$ cat config.mk
export PLATFORM = ihp-sg13g2
export DESIGN_NAME = fetch_stage_flat
export DESIGN_NICKNAME = d
export VERILOG_FILES = /design/src/rtl/fetch_stage_pkg.sv /design/src/rtl/fetch_stage_if.sv /design/src/rtl/fetch_stage_fifo.sv /design/src/rtl/fetch_stage.sv /design/src/flat_wrapper.sv
export SDC_FILE = /design/constraint.sdc
export NUM_CORES = 1
export LEC_CHECK = 0
export ABC_AREA = 1
export BUFFER_PORTS_ARGS = -buffer_cell sg13g2_buf_2
export CELL_PAD_IN_SITES_DETAIL_PLACEMENT = 2
export CELL_PAD_IN_SITES_GLOBAL_PLACEMENT = 2
export CORE_ASPECT_RATIO = 1.1
export CORE_MARGIN = 35
export CORE_UTILIZATION = 31
export DETAILED_ROUTE_END_ITERATION = 8
export PLACE_DENSITY = 0.7
export SKIP_LAST_GASP = 1
export SYNTH_ARGS = -nofsm -noshare
export SYNTH_HDL_FRONTEND = slang
export SYNTH_SLANG_ARGS = --single-unit
$ cat constraint.sdc
create_clock -name clk -period 2.3 [get_ports clk]
set_input_delay 0.115 -clock clk [delete_from_list [all_inputs] [get_ports clk]]
set_output_delay 0.115 -clock clk [all_outputs]
set_load 0.01 [all_outputs]
$ cat src/rtl/fetch_stage_pkg.sv
// Shared constants for the instruction-fetch slice.
package fetch_stage_pkg;

  localparam int          CPU_XLEN     = 32;
  localparam logic [31:0] NOP_INSTR    = 32'h0000_0013;
  localparam logic [31:0] CPU_RESET_PC = 32'h0000_0000;

endpackage

$ cat src/rtl/fetch_stage_if.sv
// Instruction-memory request/response bus between the fetch stage and imem.
interface fetch_stage_if #(
  parameter int XLEN = fetch_stage_pkg::CPU_XLEN
) ();

  logic            req;
  logic [XLEN-1:0] addr;
  logic            rsp_valid;
  logic [XLEN-1:0] rdata;

  modport master (output req, addr, input rsp_valid, rdata);
  modport slave  (input req, addr, output rsp_valid, rdata);

endinterface

$ cat src/rtl/fetch_stage_fifo.sv
// Synchronous FIFO with clear; clear takes priority over push/pop.
module fetch_stage_fifo
  import fetch_stage_pkg::*;
#(
  parameter int WIDTH = CPU_XLEN,
  parameter int DEPTH = 2
) (
  input  logic                         clk,
  input  logic                         rst_n,
  input  logic                         clear,
  input  logic                         push,
  input  logic                         pop,
  input  logic [WIDTH-1:0]             wdata,
  output logic [WIDTH-1:0]             rdata,
  output logic [$clog2(DEPTH+1)-1:0]   count,
  output logic                         full,
  output logic                         empty
);

  localparam int CNT_W = $clog2(DEPTH + 1);
  localparam int PTR_W = (DEPTH > 1) ? $clog2(DEPTH) : 1;

  logic [WIDTH-1:0] mem [DEPTH];
  logic [PTR_W-1:0] rd_ptr;
  logic [PTR_W-1:0] wr_ptr;

  function automatic logic [PTR_W-1:0] ptr_inc(input logic [PTR_W-1:0] p);
    return (p == PTR_W'(DEPTH - 1)) ? '0 : p + PTR_W'(1);
  endfunction

  always_ff @(posedge clk) begin
    if (!rst_n || clear) begin
      rd_ptr <= '0;
      wr_ptr <= '0;
      count  <= '0;
    end else begin
      if (push) wr_ptr <= ptr_inc(wr_ptr);
      if (pop)  rd_ptr <= ptr_inc(rd_ptr);
      count <= count + CNT_W'(push) - CNT_W'(pop);
    end
  end

  always_ff @(posedge clk) begin
    if (push && !clear) mem[wr_ptr] <= wdata;
  end

  assign rdata = mem[rd_ptr];
  assign full  = (count == CNT_W'(DEPTH));
  assign empty = (count == '0);

endmodule

$ cat src/rtl/fetch_stage.sv
// IF stage: issues in-order imem requests, buffers returns, drives the IF/ID register.
module fetch_stage
  import fetch_stage_pkg::*;
#(
  parameter int              XLEN      = CPU_XLEN,
  parameter logic [XLEN-1:0] RESET_PC  = XLEN'(CPU_RESET_PC),
  parameter int              MAX_OUT   = 2,
  parameter int              BUF_DEPTH = 2
) (
  input  logic             clk,
  input  logic             rst_n,
  input  logic             start,
  input  logic             pc_write,
  input  logic             stall,
  input  logic             flush,
  input  logic [XLEN-1:0]  branch_target,
  fetch_stage_if.master    imem,
  output logic [XLEN-1:0]  if_id_pc,
  output logic [XLEN-1:0]  if_id_instr,
  output logic             if_id_valid
);

  localparam int OUT_W  = $clog2(MAX_OUT + 1);
  localparam int BUF_W  = $clog2(BUF_DEPTH + 1);
  localparam int DROP_W = OUT_W + 4;

  logic [XLEN-1:0]   pc;
  logic [DROP_W-1:0] drop_cnt;
  logic [OUT_W-1:0]  out_cnt;
  logic [BUF_W-1:0]  buf_cnt;
  logic              pend_full;
  logic              pend_empty;
  logic              buf_full;
  logic              buf_empty;
  logic [XLEN-1:0]   pend_pc;
  logic [2*XLEN-1:0] buf_head;
  logic              issue;
  logic              drop_rsp;
  logic              live_rsp;
  logic              advance;

  // Pending FIFO depth equals MAX_OUT, so its count doubles as out_cnt.
  assign issue = start & pc_write & ~flush & ~pend_full & ~buf_full &
                 ((32'(out_cnt) + 32'(buf_cnt)) < 32'(BUF_DEPTH));

  assign drop_rsp = imem.rsp_valid & (drop_cnt != '0);
  assign live_rsp = imem.rsp_valid & (drop_cnt == '0) & ~pend_empty;
  assign advance  = ~flush & ~stall & ~buf_empty;

  assign imem.req  = issue;
  assign imem.addr = pc;

  fetch_stage_fifo #(.WIDTH(XLEN), .DEPTH(MAX_OUT)) u_pend (
    .clk   (clk),
    .rst_n (rst_n),
    .clear (flush),
    .push  (issue),
    .pop   (live_rsp),
    .wdata (pc),
    .rdata (pend_pc),
    .count (out_cnt),
    .full  (pend_full),
    .empty (pend_empty)
  );

  fetch_stage_fifo #(.WIDTH(2*XLEN), .DEPTH(BUF_DEPTH)) u_buf (
    .clk   (clk),
    .rst_n (rst_n),
    .clear (flush),
    .push  (live_rsp),
    .pop   (advance),
    .wdata ({pend_pc, imem.rdata}),
    .rdata (buf_head),
    .count (buf_cnt),
    .full  (buf_full),
    .empty (buf_empty)
  );

  // IF -> ID boundary: flush beats stall beats advance.
  always_ff @(posedge clk) begin
    if (!rst_n) begin
      pc          <= RESET_PC;
      drop_cnt    <= '0;
      if_id_valid <= 1'b0;
      if_id_instr <= XLEN'(NOP_INSTR);
      if_id_pc    <= '0;
    end else if (flush) begin
      pc          <= branch_target;
      drop_cnt    <= drop_cnt + DROP_W'(out_cnt) - DROP_W'(live_rsp | drop_rsp);
      if_id_valid <= 1'b0;
      if_id_instr <= XLEN'(NOP_INSTR);
      if_id_pc    <= '0;
    end else begin
      if (issue)    pc <= pc + XLEN'(4);
      if (drop_rsp) drop_cnt <= drop_cnt - DROP_W'(1);
      if (!stall) begin
        if (!buf_empty) begin
          if_id_valid <= 1'b1;
          if_id_pc    <= buf_head[2*XLEN-1:XLEN];
          if_id_instr <= buf_head[XLEN-1:0];
        end else begin
          if_id_valid <= 1'b0;
          if_id_instr <= XLEN'(NOP_INSTR);
          if_id_pc    <= '0;
        end
      end
    end
  end

endmodule
$ cat src/flat_wrapper.sv
// flat-port wrapper written by rule: the top's interface ports become plain ports
module fetch_stage_flat import fetch_stage_pkg::*;
#(
  parameter int              XLEN      = CPU_XLEN,
  parameter logic [XLEN-1:0] RESET_PC  = XLEN'(CPU_RESET_PC),
  parameter int              MAX_OUT   = 2,
  parameter int              BUF_DEPTH = 2
)
  (clk, rst_n, start, pc_write, stall, flush, branch_target, if_id_pc, if_id_instr, if_id_valid, imem_req, imem_addr, imem_rsp_valid, imem_rdata);
  fetch_stage_if #(.XLEN(XLEN)) imem_i ();
  input  logic clk;
  input  logic rst_n;
  input  logic start;
  input  logic pc_write;
  input  logic stall;
  input  logic flush;
  input  logic [XLEN-1:0] branch_target;
  output logic [XLEN-1:0] if_id_pc;
  output logic [XLEN-1:0] if_id_instr;
  output logic if_id_valid;
  output wire logic [$bits(imem_i.req)-1:0] imem_req;
  output wire logic [$bits(imem_i.addr)-1:0] imem_addr;
  input wire logic [$bits(imem_i.rsp_valid)-1:0] imem_rsp_valid;
  input wire logic [$bits(imem_i.rdata)-1:0] imem_rdata;
  assign imem_req = imem_i.req;
  assign imem_addr = imem_i.addr;
  assign imem_i.rsp_valid = imem_rsp_valid;
  assign imem_i.rdata = imem_rdata;
  fetch_stage #(.XLEN(XLEN), .RESET_PC(RESET_PC), .MAX_OUT(MAX_OUT), .BUF_DEPTH(BUF_DEPTH)) u_core (.clk(clk), .rst_n(rst_n), .start(start), .pc_write(pc_write), .stall(stall), .flush(flush), .branch_target(branch_target), .imem(imem_i), .if_id_pc(if_id_pc), .if_id_instr(if_id_instr), .if_id_valid(if_id_valid));
endmodule
==> results.rst, run 1 <==
.. list-table::
   :header-rows: 1

   * - Metric
     - Value
   * - Antenna diode instance count
     - 0
   * - Hold slack final
     - 0.0432 ns
   * - Largest net degree at the start of global routing
     - 9
   * - Share of post-route cells with drive strength above 1
     - 12.4%
   * - Unrepaired setup endpoints after global routing
     - yes
   * - Final setup viols
     - 0
   * - Gpl congestion
     - 0.544
   * - Final total negative setup slack
     - 0 ns
   * - CTS tree
     - done
   * - Routed wire length
     - 60.3 mm
   * - Rel. slew slack
     - 79.5%
   * - First-pass iteration count of the detailed router
     - 4
   * - Launching element type of the critical path
     - register
   * - Register bit total from synthesis
     - 305
   * - Overall die area
     - 126000 sq um
   * - Leakage
     - 3090 nW
   * - H-tree depth
     - 3
   * - Most Used Layer, Global Route
     - Metal2
   * - Layout Cells excl Fill
     - 2120
   * - Starting DRT DRC Count
     - 312
   * - Sequential area share after synthesis
     - 59.3%
   * - Period utilisation layout
     - 99.1%
   * - Worst-case clock buffer depth
     - 3
   * - Total number of vias
     - 11000
   * - Tightest Pin Transition
     - 0.513 ns
   * - Share of the synthesized netlist area taken by xor and xnor gates
     - 0.634%
   * - Die span in y
     - 369 um
   * - Cell Area, Synth
     - 25200 sq um
   * - First-pass GRT wire length
     - 91.6 mm
   * - Final Hold Violating Endpoints
     - 0
   * - Warnings from Yosys
     - 1
   * - Width of the chip
     - 342 um
   * - Max_cap viols
     - 0
   * - FF-to-FF setup slack
     - 0.02 ns
   * - Final period demand of the worst path
     - 2.28 ns
   * - Most used cells in the layout excluding fill and tap cells
     - nand2_1 (330), tiehi (305), dfrbpq_1 (301)
   * - Global-route Metal3 utilization
     - 11.1%
   * - Share of cell area taken by muxes after synthesis
     - 6.91%
   * - Worst supply voltage drop on vdd
     - 0.00777 V
   * - Power Density
     - 425 nW/um^2
   * - Metal4 routed WL
     - 60 um
   * - Global-route Metal4 utilization
     - 0.00329%
   * - FF-to-FF End
     - u_core.imem.addr[31]
   * - Site Rows
     - 78
   * - Routed Metal2 length
     - 30.2 mm
   * - Count of different cell masters after synthesis
     - 25
   * - Status
     - completed
   * - Maximum fanout encountered on the critical timing path
     - 3
   * - Count of antenna-violating nets left after detailed routing
     - 0
   * - Routed wirelength normalized by instance count
     - 28.4 um
   * - Placement Cell Area
     - 29400 sq um
   * - Placeable Area
     - 80100 sq um
   * - Hold path depth
     - 3
   * - Top-level port count
     - 169
   * - Classification of the worst setup path
     - register to register
   * - # clock sinks
     - 305
   * - Clock latency at the later pin of the worst-skew pair
     - 0.28 ns
   * - Nets@finish
     - 2190
   * - Placed Cells
     - 2005
   * - Library cell occupying the most area in the post-synthesis netlist
     - dfrbpq_1
   * - Post-detailed-route DRC marker count
     - 0
   * - Top achievable clock speed
     - 439 MHz
   * - Post-DR vias/cell
     - 5.20
   * - Fraction of the mapped netlist area in simple logic gates
     - 14.3%
   * - CP Data Required Time
     - 2.45 ns
   * - Main combinational cell family by area after synthesis
     - simple AND/OR/NAND/NOR gates
   * - Fraction of Metal2 tracks used by global routing
     - 13.7%
   * - Complex-gate fraction of the synthesized area
     - 12.9%
   * - Least setup slack across all paths after layout
     - 0.0199 ns
   * - Number of cells on the worst reg-to-reg path
     - 17
   * - Cell types occupying the most area after synthesis
     - dfrbpq_1 (59%), nand2_1 (9.6%), mux2_1 (6.9%), o21ai_1 (6.3%), a21oi_1 (5.1%)
   * - Number of max-fanout violations in the final report
     - 0
   * - Fraction of post-synthesis cell area in the top cell type by area
     - 59.3%
   * - Effective utilization at floorplan
     - 31.5%
   * - Buffer cell driving the clock tree root
     - buf_16
   * - Instance count of the mapped netlist
     - 1469
   * - Detailed Place HPWL
     - 47.5 mm
   * - Tap cells
     - 0
   * - Via count of the first global-routing pass
     - 12700
   * - Area added between synthesis and finish
     - 28.9%
   * - Arrival @ worst endpoint
     - 2.43 ns
   * - Clk pin slew, worst setup/hold paths
     - 0.02 ns
   * - Hold path startpoint
     - imem_rdata[19]
   * - Slew Limit Fails
     - 0
   * - Critical R2R Launch
     - u_core.imem.addr[3]
   * - Final std cell area, no fill
     - 32500 sq um
   * - Kind of end point of the critical path
     - register
   * - Overflow left after global routing
     - 0
   * - TritonCTS Buffers
     - 48
   * - Worst min-delay path class
     - primary input to register
   * - Setup skew after layout
     - 0.00572 ns
   * - Number of antenna violations at the first check in global routing
     - 0
   * - Worst setup timing slack at the placement stage
     - 0.0339 ns
   * - Global router's overall resource usage
     - 6.17%
   * - Endpoint with the worst hold slack
     - u_core.u_buf.mem[0][19]
   * - Port Buf Inserts
     - 168
   * - WL Metal3
     - 30.0 mm
   * - Average footprint of a synthesized cell
     - 17.2 sq um
   * - Most common cell after layout, fill and taps aside
     - nand2_1
metrics by stage:
stage,util [%],total power [mW]
finish,40.5,13.8
CTS,40.4,13.9
global placement,36.7,8.97
global route,40.5,14.3
floorplan,-,8.67
detailed placement,36.7,9.02
synthesized netlist by cell type:
cell	instances
tiehi	1
o21ai_1	174
inv_2	2
xnor2_1	7
nor3_2	6
buf_4	2
nand4_1	5
a21oi_1	142
xor2_1	4
nand3_1	43
inv_1	138
nor2b_1	3
dfrbpq_1	305
a22oi_1	29
nor3_1	8
buf_1	93
nand2_1	332
nand2_2	3
and2_1	1
buf_8	1
nor2_1	64
mux2_1	96
a21oi_2	2
nand2b_1	6
a221oi_1	2
timing repair:
action / CTS / global route
pin swaps: 2 / 6
setup buffers: 21 / 17
gates cloned: 0 / 0
hold buffers: 31 / 0
gates resized for setup: 0 / 17
setup endpoints to repair: 4 / 23
hold endpoints to repair: 39 / 0
layer usage:
| layer | part of all wire, % | vias to the layer above |
|---|---|---|
| Metal4 | 0.10 | 0 |
| Metal2 | 50 | 4917 |
| Metal3 | 50 | 16 |
| Metal5 | 0 | - |
| Metal1 | - | 6082 |
worst max path at each step:
| stage | start | end | slack [ns] | cells after the start |
|---|---|---|---|---|
| 3_5_place_dp | u_core.imem.addr[3] | u_core.imem.addr[29] | 0.03 | 17 |
| 5_1_grt | u_core.imem.addr[3] | u_core.imem.addr[22] | -0.19 | 21 |
| 2_1_floorplan | u_core.imem.addr[2] | u_core.imem.addr[31] | 0.06 | 17 |
| 4_1_cts | u_core.imem.addr[3] | u_core.imem.addr[10] | -0.01 | 29 |
| 3_3_place_gp | u_core.imem.addr[3] | u_core.imem.addr[29] | 0.09 | 17 |
| 6_report | u_core.imem.addr[3] | u_core.imem.addr[31] | 0.02 | 17 |
registers in the layout, indices dropped and copies added, names as in the netlist, named ones only:
signal / cells
u_core.u_pend.mem: 64
u_core.u_buf.mem: 128
u_core.u_buf.count: 2
u_core.u_pend.rd_ptr: 1
u_core.u_buf.wr_ptr: 1
u_core.u_pend.count: 2
u_core.u_buf.rd_ptr: 1
u_core.if_id_pc: 32
u_core.imem.addr: 32
u_core.if_id_instr: 32
u_core.drop_cnt: 6
u_core.u_pend.wr_ptr: 1
u_core.if_id_valid: 1
power by group:
part | switching, mW | internal (mW) | total, mW
clock network | 1.63 | 3.16 | 4.79
registers | 0.142 | 7.79 | 7.93
logic | 0.644 | 0.436 | 1.08
layout make-up:
type	count	area, sq um
sequential	305	14900
inverter	140	773
clock inverter	1	5.44
clock buffer	50	2270
tie	305	2210
multi-input combinational	927	8790
fill	5329	47600
timing repair buffer	392	3470
critical path: stages, from the launching register on:
cell and delay [ns]:
dfrbpq_2 0.19, nand2_2 0.06, nor3_2 0.14, nand4_1 0.15, buf_1 0.12, nor3_2 0.09, nand4_1 0.16, nor3_2 0.11
nand4_1 0.16, nor3_2 0.12, nand3_1 0.16, nor3_2 0.14, nand3_1 0.13, nor3_2 0.14, buf_1 0.11, nand3_1 0.07
nand3_1 0.07, a21oi_2 0.06
kinds of logic (layout without fill, tap and decap cells):
family	Yosys count	after routing
and+or+nand+nor	471	471
AOI/OAI and AO/OA	349	349
DFF	305	305
buffers and inverters	236	583
muxes	96	96
xor gates and xnor gates	11	11
other	1	305
No activity file was read; power rests on OpenSTA's default activity.
==> run 2, diff against run 1 <==
--- a/config.mk
+++ b/config.mk
@@ -15,3 +15,3 @@
 export DETAILED_ROUTE_END_ITERATION = 8
-export PLACE_DENSITY = 0.7
+export PLACE_DENSITY = 0.68
 export SKIP_LAST_GASP = 1
==> constraint.sdc (replaced) <==
create_clock -name clk -period 2.6 [get_ports clk]
set_input_delay 0.26 -clock clk [delete_from_list [all_inputs] [get_ports clk]]
set_output_delay 0.26 -clock clk [all_outputs]
set_load 0.01 [all_outputs]
==> run 2 against run 1 <==
  * Combinational power is 16% lower
  * First-iteration DRC count is 1.9% higher
  * Critical path depth down 1
  * Via count fell by 2.4%
  * Sequential share of layout area up 1.1 points
  * Fmax fell by 7.8%
  * Setup slack better by 0.11 ns
  * Hold slack better by 0.12 ns
  * Final cell count is 3.1% lower
  * Clock-buffer cell count unchanged
  * Global-route usage is 0.21 points lower
  * Clock skew increased by 0.0044 ns
  * Critical path type unchanged
==> results.rst, run 2 (synthesis gave the netlist of run 1 again) <==
.. list-table::
   :header-rows: 1

   * - Metric
     - Value
   * - Status
     - completed
   * - Hold path startpoint
     - imem_rdata[31]
   * - Period utilisation layout
     - 95.1% (-4.1 points)
   * - First-pass GRT wire length
     - 88.7 mm (-3.1%)
   * - Arrival @ worst endpoint
     - 2.62 ns (+0.19 ns)
   * - Crit-path cells
     - nand2_2 -> nor3_2 -> nand4_1 -> nor3_2 -> nand4_1 -> nor3_2 -> nand4_1 -> nor3_2 -> nand3_1 -> nor3_2 -> nand3_1 -> nor3_2 -> buf_1 -> nand3_1 -> nand3_1 -> a21oi_2
   * - FF-to-FF setup slack
     - 0.13 ns (+0.11 ns)
   * - FF-to-FF End
     - u_core.imem.addr[31]
   * - # clock sinks
     - 305 (unchanged)
   * - Layout filler cell count
     - 5394 (+1.2%)
   * - Total number of vias
     - 10700 (-2.4%)
   * - Via count of the first global-routing pass
     - 12400 (-3.0%)
   * - Antenna diode instance count
     - 0 (unchanged)
   * - Max_cap viols
     - 0 (unchanged)
   * - Overflow left after global routing
     - 0 (unchanged)
   * - Routed Metal2 length
     - 28.7 mm (-5.1%)
   * - Clk pin slew, worst setup/hold paths
     - 0.03 ns (about the same)
   * - Final Core Density
     - 39.6% (-0.93 points)
   * - Worst setup timing slack at the placement stage
     - -0.0307 ns (-0.0646 ns)
   * - Detailed Place HPWL
     - 46.6 mm (-2.0%)
   * - CP Data Required Time
     - 2.75 ns (+0.30 ns)
   * - Routed wirelength normalized by instance count
     - 28.4 um (about the same)
   * - Top Family by Delay on Critical Path
     - simple AND/OR/NAND/NOR gates
   * - Endpoint with the worst hold slack
     - u_core.u_buf.mem[0][31]
   * - Hold path depth
     - 3 (unchanged)
   * - Classification of the worst setup path
     - register to register
   * - Least setup slack across all paths after layout
     - 0.128 ns (+0.108 ns)
   * - Final period demand of the worst path
     - 2.47 ns (+0.192 ns)
   * - Slowest cell delay on critical path
     - 0.20 ns (about the same)
   * - Setup skew after layout
     - 0.0101 ns (+0.00443 ns)
   * - Maximum fanout encountered on the critical timing path
     - 3 (unchanged)
   * - CTS tree
     - done
   * - Final std cell area, no fill
     - 31700 sq um (-2.3%)
   * - Routed wire length
     - 58.4 mm (-3.2%)
   * - Most used cells in the layout excluding fill and tap cells
     - nand2_1 (331), tiehi (305), dfrbpq_1 (301)
   * - Overall die area
     - 126000 sq um (unchanged)
   * - Post-DR vias/cell
     - 5.23 (+0.66%)
   * - Tightest Pin Transition
     - 0.410 ns (-0.103 ns)
   * - Die span in y
     - 369 um (unchanged)
   * - Layout Cells excl Fill
     - 2055 (-3.1%)
   * - Worst-case clock buffer depth
     - 3 (unchanged)
   * - Rel. slew slack
     - 83.6% (+4.1 points)
   * - Placed Cells
     - 1986 (-0.95%)
   * - Port Buf Inserts
     - 168 (unchanged)
   * - Site Rows
     - 78 (unchanged)
   * - Slew Limit Fails
     - 0 (unchanged)
   * - Post-cts hold buffer count
     - 0 (-100%)
   * - Top-level port count
     - 169 (unchanged)
   * - Number of max-fanout violations in the final report
     - 0 (unchanged)
   * - Width of the chip
     - 342 um (unchanged)
   * - Number of antenna violations at the first check in global routing
     - 0 (unchanged)
   * - Largest net degree at the start of global routing
     - 9 (unchanged)
   * - Most common cell after layout, fill and taps aside
     - nand2_1
   * - Final setup viols
     - 0 (unchanged)
   * - Gpl congestion
     - 0.541 (-0.46%)
   * - Launching element type of the critical path
     - register
   * - Kind of end point of the critical path
     - register
   * - Area added between synthesis and finish
     - 25.9%
   * - Placeable Area
     - 80100 sq um (unchanged)
   * - Share of post-route cells with drive strength above 1
     - 12.7% (+0.25 points)
   * - Number of cells on the worst reg-to-reg path
     - 16 (-1)
   * - First-pass iteration count of the detailed router
     - 4 (unchanged)
   * - Placement Cell Area
     - 29300 sq um (-0.39%)
   * - Nets@finish
     - 2125 (-3.0%)
   * - Post-detailed-route DRC marker count
     - 0 (unchanged)
   * - Global router's overall resource usage
     - 5.96% (-0.21 points)
   * - Metal4 routed WL
     - 108 um (+80%)
   * - Buffer cell driving the clock tree root
     - buf_16
   * - Top achievable clock speed
     - 405 MHz (-7.8%)
   * - Worst min-delay path class
     - primary input to register
   * - Most Frequent Cell on Critical Path
     - nor3_2
   * - H-tree depth
     - 3 (unchanged)
   * - Critical R2R Launch
     - u_core.imem.addr[2]
   * - Tap cells
     - 0 (unchanged)
   * - Worst supply voltage drop on vdd
     - 0.00854 V (+10%)
   * - TritonCTS Buffers
     - 48 (unchanged)
   * - Number of buffer and inverter stages on the critical path
     - 1 (-1)
   * - Top reg by flops
     - u_core.u_buf.mem
   * - Top flop regs
     - u_core.u_buf.mem x128, u_core.u_pend.mem x64
   * - Clock latency at the later pin of the worst-skew pair
     - 0.28 ns (about the same)
   * - Effective utilization at floorplan
     - 31.5% (unchanged)
   * - Final Hold Violating Endpoints
     - 0 (unchanged)
   * - Crit path max-delay cell type
     - nand4_1
   * - Power Density
     - 384 nW/um^2 (-9.8%)
   * - Unrepaired setup endpoints after global routing
     - yes
   * - WL Metal3
     - 29.6 mm (-1.4%)
   * - Count of antenna-violating nets left after detailed routing
     - 0 (unchanged)
   * - Flip-flop count of the largest register, all copies and words added
     - 128 (unchanged)
   * - Leakage
     - 3120 nW (+0.94%)
   * - Starting DRT DRC Count
     - 318 (+1.9%)
   * - Design Power
     - 12.2 mW (-12%)
-- run 2: per-layer routing --
layer | up-vias | share of wire [%] | GRT usage (%)
Metal1 | 5956 | - | -
Metal2 | 4760 | 49 | 13.0
Metal3 | 32 | 51 | 11.0
Metal4 | 0 | 0.19 | 0
Metal5 | - | 0 | 0
-- run 2: area by class of cell --
cell class | instances | area [sq um] | share of cell area (%)
Sequential cell | 305 | 14900 | 47.1
Multi-Input combinational cell | 927 | 8780 | 27.7
Timing Repair Buffer | 327 | 2740 | 8.64
Clock buffer | 50 | 2270 | 7.15
Tie cell | 305 | 2210 | 6.98
Inverter | 140 | 771 | 2.43
Clock inverter | 1 | 5.44 | 0.0172
-- run 2: how the worst max path moves through the flow --
stage	slack [ns]	cells after the start	from	endpoint
floorplan	0.36	17	u_core.imem.addr[2]	u_core.imem.addr[31]
global placement	0.12	16	u_core.imem.addr[2]	u_core.imem.addr[30]
detailed placement	-0.03	16	u_core.imem.addr[2]	u_core.imem.addr[30]
CTS	0.09	16	u_core.imem.addr[2]	u_core.imem.addr[30]
global route	-0.17	16	u_core.imem.addr[2]	u_core.imem.addr[31]
finish	0.13	16	u_core.imem.addr[2]	u_core.imem.addr[31]
-- run 2: through the flow --
| stage | TNS [ns] | hold slack (ns) |
|---|---|---|
| global route | -0.694 | 0.114 |
| CTS | 0 | 0.110 |
| finish | 0 | 0.161 |
| detailed placement | -0.0341 | 0.282 |
| global placement | 0 | 0.277 |
| floorplan | 0 | 0.268 |
-- run 2: repair_timing --
item / CTS / global route
setup endpoints to repair: 2 / 7
setup buffers: 2 / 16
gates resized for setup: 0 / 13
pin swaps: 2 / 12
endpoints found under the hold margin: 0 / 0
-- run 2: worst min-delay path, stage by stage --
cell and delay [ns]:
buf_2 0.06, nand2_1 0.04, o21ai_1 0.04
-- run 2: report_power, final --
| group | switching [mW] | total [mW] | internal, mW |
|---|---|---|---|
| sequential | 0.128 | 7.02 | 6.89 |
| combinational | 0.551 | 0.908 | 0.357 |
| clock | 1.44 | 4.24 | 2.80 |
| total | 2.12 | 12.2 | 10.0 |
==> run 3, diff against run 2 <==
ABC_AREA = default   (was 1)
PLACE_DENSITY = 0.65   (was 0.68)
==> run 3 against run 2 <==
  * Total power rose by 3.5%
  * First-iteration DRC count fell by 14%
  * Global-route usage fell by 0.23 points
  * Clock power barely moved
  * Largest power group unchanged
  * Flip-flop and latch count did not move
  * Hold slack improved by 0.014 ns
  * Combinational power rose by 15%
  * Highest routed layer unchanged
  * Non-clock buffer count fell by 25
  * Setup slack improved by 0.57 ns
  * Register-to-register slack improved by 0.57 ns
  * Clock-buffer cell count did not move
  * Synthesized cell count fell by 14%
==> results.rst, run 3 <==
.. list-table::
   :header-rows: 1

   * - Metric
     - Value
   * - Status
     - completed
   * - Register bit total from synthesis
     - 305 (unchanged)
   * - Antenna diode instance count
     - 0 (unchanged)
   * - Top Family by Delay on Critical Path
     - buffers and inverters
   * - Warnings from Yosys
     - 1 (unchanged)
   * - Detailed Place HPWL
     - 45.5 mm (-2.2%)
   * - # clock sinks
     - 305 (unchanged)
   * - Top achievable clock speed
     - 527 MHz (+30%)
   * - Max_cap viols
     - 0 (unchanged)
   * - Routed wire length
     - 56.7 mm (-2.9%)
   * - Number of antenna violations at the first check in global routing
     - 0 (unchanged)
   * - Power Density
     - 402 nW/um^2 (+4.8%)
   * - Cell Area, Synth
     - 25700 sq um (+2.1%)
   * - Final Core Density
     - 38.2% (-1.4 points)
   * - Clock latency at the later pin of the worst-skew pair
     - 0.27 ns (about the same)
   * - Post-cts hold buffer count
     - 0 (unchanged)
   * - Instance count of the mapped netlist
     - 1256 (-14%)
   * - Leakage
     - 3280 nW (+5.4%)
   * - Cell types occupying the most area after synthesis
     - dfrbpq_1 (58%), mux2_1 (14%), a21oi_1 (3.7%), a22oi_1 (3.4%), nor2_1 (3.4%)
   * - Placeable Area
     - 82000 sq um (+2.4%)
   * - Worst supply voltage drop on vdd
     - 0.0103 V (+21%)
   * - Site Rows
     - 79 (+1.3%)
   * - Kind of end point of the critical path
     - register
   * - Rel. slew slack
     - 84.2% (+0.59 points)
   * - Top flop regs
     - u_core.u_buf.mem x128, u_core.u_pend.mem x64
   * - Start point of the critical path
     - u_core.u_pend.count[0]
   * - Routed wirelength normalized by instance count
     - 31.6 um (+11%)
   * - Crit path max-delay cell type
     - nor3_2
   * - Commonest cells post-synth
     - dfrbpq_1 (305), mux2_1 (203), nor2_1 (120)
   * - Die span in y
     - 372 um (+0.84%)
   * - Post-detailed-route DRC marker count
     - 0 (unchanged)
   * - CTS tree
     - done
   * - Effective utilization at floorplan
     - 31.4% (-0.084 points)
   * - Arrival @ worst endpoint
     - 2.04 ns (-0.58 ns)
   * - Nets@finish
     - 1863 (-12%)
   * - First-pass iteration count of the detailed router
     - 4 (unchanged)
   * - Starting DRT DRC Count
     - 274 (-14%)
   * - Flip-flop count of the largest register, all copies and words added
     - 128 (unchanged)
   * - Worst-case clock buffer depth
     - 3 (unchanged)
   * - Post-DR vias/cell
     - 5.52 (+5.5%)
   * - Via count of the first global-routing pass
     - 11400 (-7.9%)
   * - CP Data Required Time
     - 2.74 ns (about the same)
   * - Top_reg_cell synth
     - dfrbpq_1
   * - Average footprint of a synthesized cell
     - 20.5 sq um (+19%)
   * - Final period demand of the worst path
     - 1.90 ns (-0.573 ns)
   * - Hold path startpoint
     - branch_target[8]
   * - Total number of vias
     - 9894 (-7.9%)
   * - Crit-path cells
     - buf_1 -> o21ai_1 -> or3_1 -> nor3_2 -> buf_1 -> buf_1 -> buf_1 -> nor2_1 -> a21oi_1
   * - Number of setup buffers added after CTS
     - 0 (-2)
   * - Share of post-route cells with drive strength above 1
     - 13.1% (+0.45 points)
   * - Final setup viols
     - 0 (unchanged)
   * - Unrepaired setup endpoints after global routing
     - no
   * - Cell with the most instances after synthesis
     - dfrbpq_1
   * - Count of different cell masters after synthesis
     - 34 (+36%)
   * - Clk pin slew, worst setup/hold paths
     - 0.03 ns (about the same)
   * - Slowest cell delay on critical path
     - 0.34 ns (+0.14 ns)
   * - Slew Limit Fails
     - 0 (unchanged)
   * - Count of antenna-violating nets left after detailed routing
     - 0 (unchanged)
   * - Maximum fanout encountered on the critical timing path
     - 8 (+5)
   * - Library cell occupying the most area in the post-synthesis netlist
     - dfrbpq_1
   * - Most used cells in the layout excluding fill and tap cells
     - dfrbpq_1 (305), tiehi (305), mux2_1 (203)
   * - Largest net degree at the start of global routing
     - 9 (unchanged)
   * - Number of buffer and inverter stages on the critical path
     - 4 (+3)
   * - Setup skew after layout
     - 0.00765 ns (-0.00250 ns)
   * - Area added between synthesis and finish
     - 21.9%
   * - H-tree depth
     - 3 (unchanged)
   * - Gpl congestion
     - 0.529 (-2.2%)
   * - Final total negative setup slack
     - 0 ns (unchanged)
   * - Overall die area
     - 128000 sq um (+1.7%)
   * - Fraction of post-synthesis cell area in the top cell type by area
     - 58.1% (-1.2 points)
   * - Number of max-fanout violations in the final report
     - 0 (unchanged)
   * - Tap cells
     - 0 (unchanged)
   * - Overflow left after global routing
     - 0 (unchanged)
   * - Tightest Pin Transition
     - 0.396 ns (-0.0147 ns)
   * - Classification of the worst setup path
     - register to register
   * - Top-level port count
     - 169 (unchanged)
   * - Port Buf Inserts
     - 168 (unchanged)
   * - Post-cts gate resize count
     - 0 (unchanged)
   * - Final Hold Violating Endpoints
     - 0 (unchanged)
   * - Top reg by flops
     - u_core.u_buf.mem
   * - Buffer cell driving the clock tree root
     - buf_16
   * - Period utilisation layout
     - 73.0% (-22 points)
   * - First-pass GRT wire length
     - 85.4 mm (-3.7%)
   * - Most Frequent Cell on Critical Path
     - buf_1
   * - Global router's overall resource usage
     - 5.72% (-0.23 points)
   * - Critical R2R Launch
     - u_core.u_pend.count[0]
   * - Launching element type of the critical path
     - register
   * - Worst min-delay path class
     - primary input to register
   * - Sequential area share after synthesis
     - 58.1% (-1.2 points)
   * - Width of the chip
     - 345 um (+0.82%)
   * - TritonCTS Buffers
     - 48 (unchanged)
## run 3: logic make-up after synthesis
kind of cell           share of synthesized area, %
multiplexers                                   14.3
buffers and inverters                          5.76
AO/OA/AOI/OAI                                  9.70
other                                        0.0282
XOR/XNOR                                      0.621
AND/OR/NAND/NOR                                11.5
flip-flops                                     58.1
## run 3: worst paths after layout
| path | cells past startpoint | to | slack (ns) |
|---|---|---|---|
| hold reg to reg | 2 | u_core.u_buf.mem[1][53] | 0.28 |
| setup reg to reg | 9 | u_core.u_buf.mem[0][45] | 0.70 |
| setup / recovery | 9 | u_core.u_buf.mem[0][45] | 0.70 |
| hold / removal | 3 | u_core.imem.addr[8] | 0.18 |
## run 3: power breakdown
part | switching, mW | internal, mW
logic | 0.491 | 0.549
clock network | 1.42 | 2.80
registers | 0.216 | 7.13
total | 2.13 | 10.5
## run 3: cell type report
class	instances	area [sq um]
clock buffer	50	2270
sequential	305	14900
inverter	16	88.9
tie	305	2210
clock inverter	1	5.44
multi-input combinational	814	9290
timing repair buffer	302	2540
fill	5391	50600
## run 3: tightest hold or removal path, stage by stage
cell	delay (ns)
buf_2	0.06
nand2_1	0.04
a21oi_1	0.05
## run 3: layer usage
metal | vias up | wire length (um) | track usage (%)
Metal1 | 5418 | - | -
Metal2 | 4454 | 27400 | 12.3
Metal3 | 22 | 29100 | 10.7
Metal4 | 0 | 154 | 0
Metal5 | - | 0 | 0
## run 3: through the flow
step	total power [mW]	setup slack (ns)	cell area [sq um]	cells	hold slack, ns
6_report	12.6	0.701	31300	1793	0.176
5_1_grt	13.0	0.515	31300	1793	0.135
4_1_cts	12.7	0.643	31300	1793	0.127
3_5_place_dp	8.45	0.660	29100	1742	0.278
3_3_place_gp	8.41	0.688	29100	1741	0.271
2_1_floorplan	8.14	1.33	27900	1560	0.262
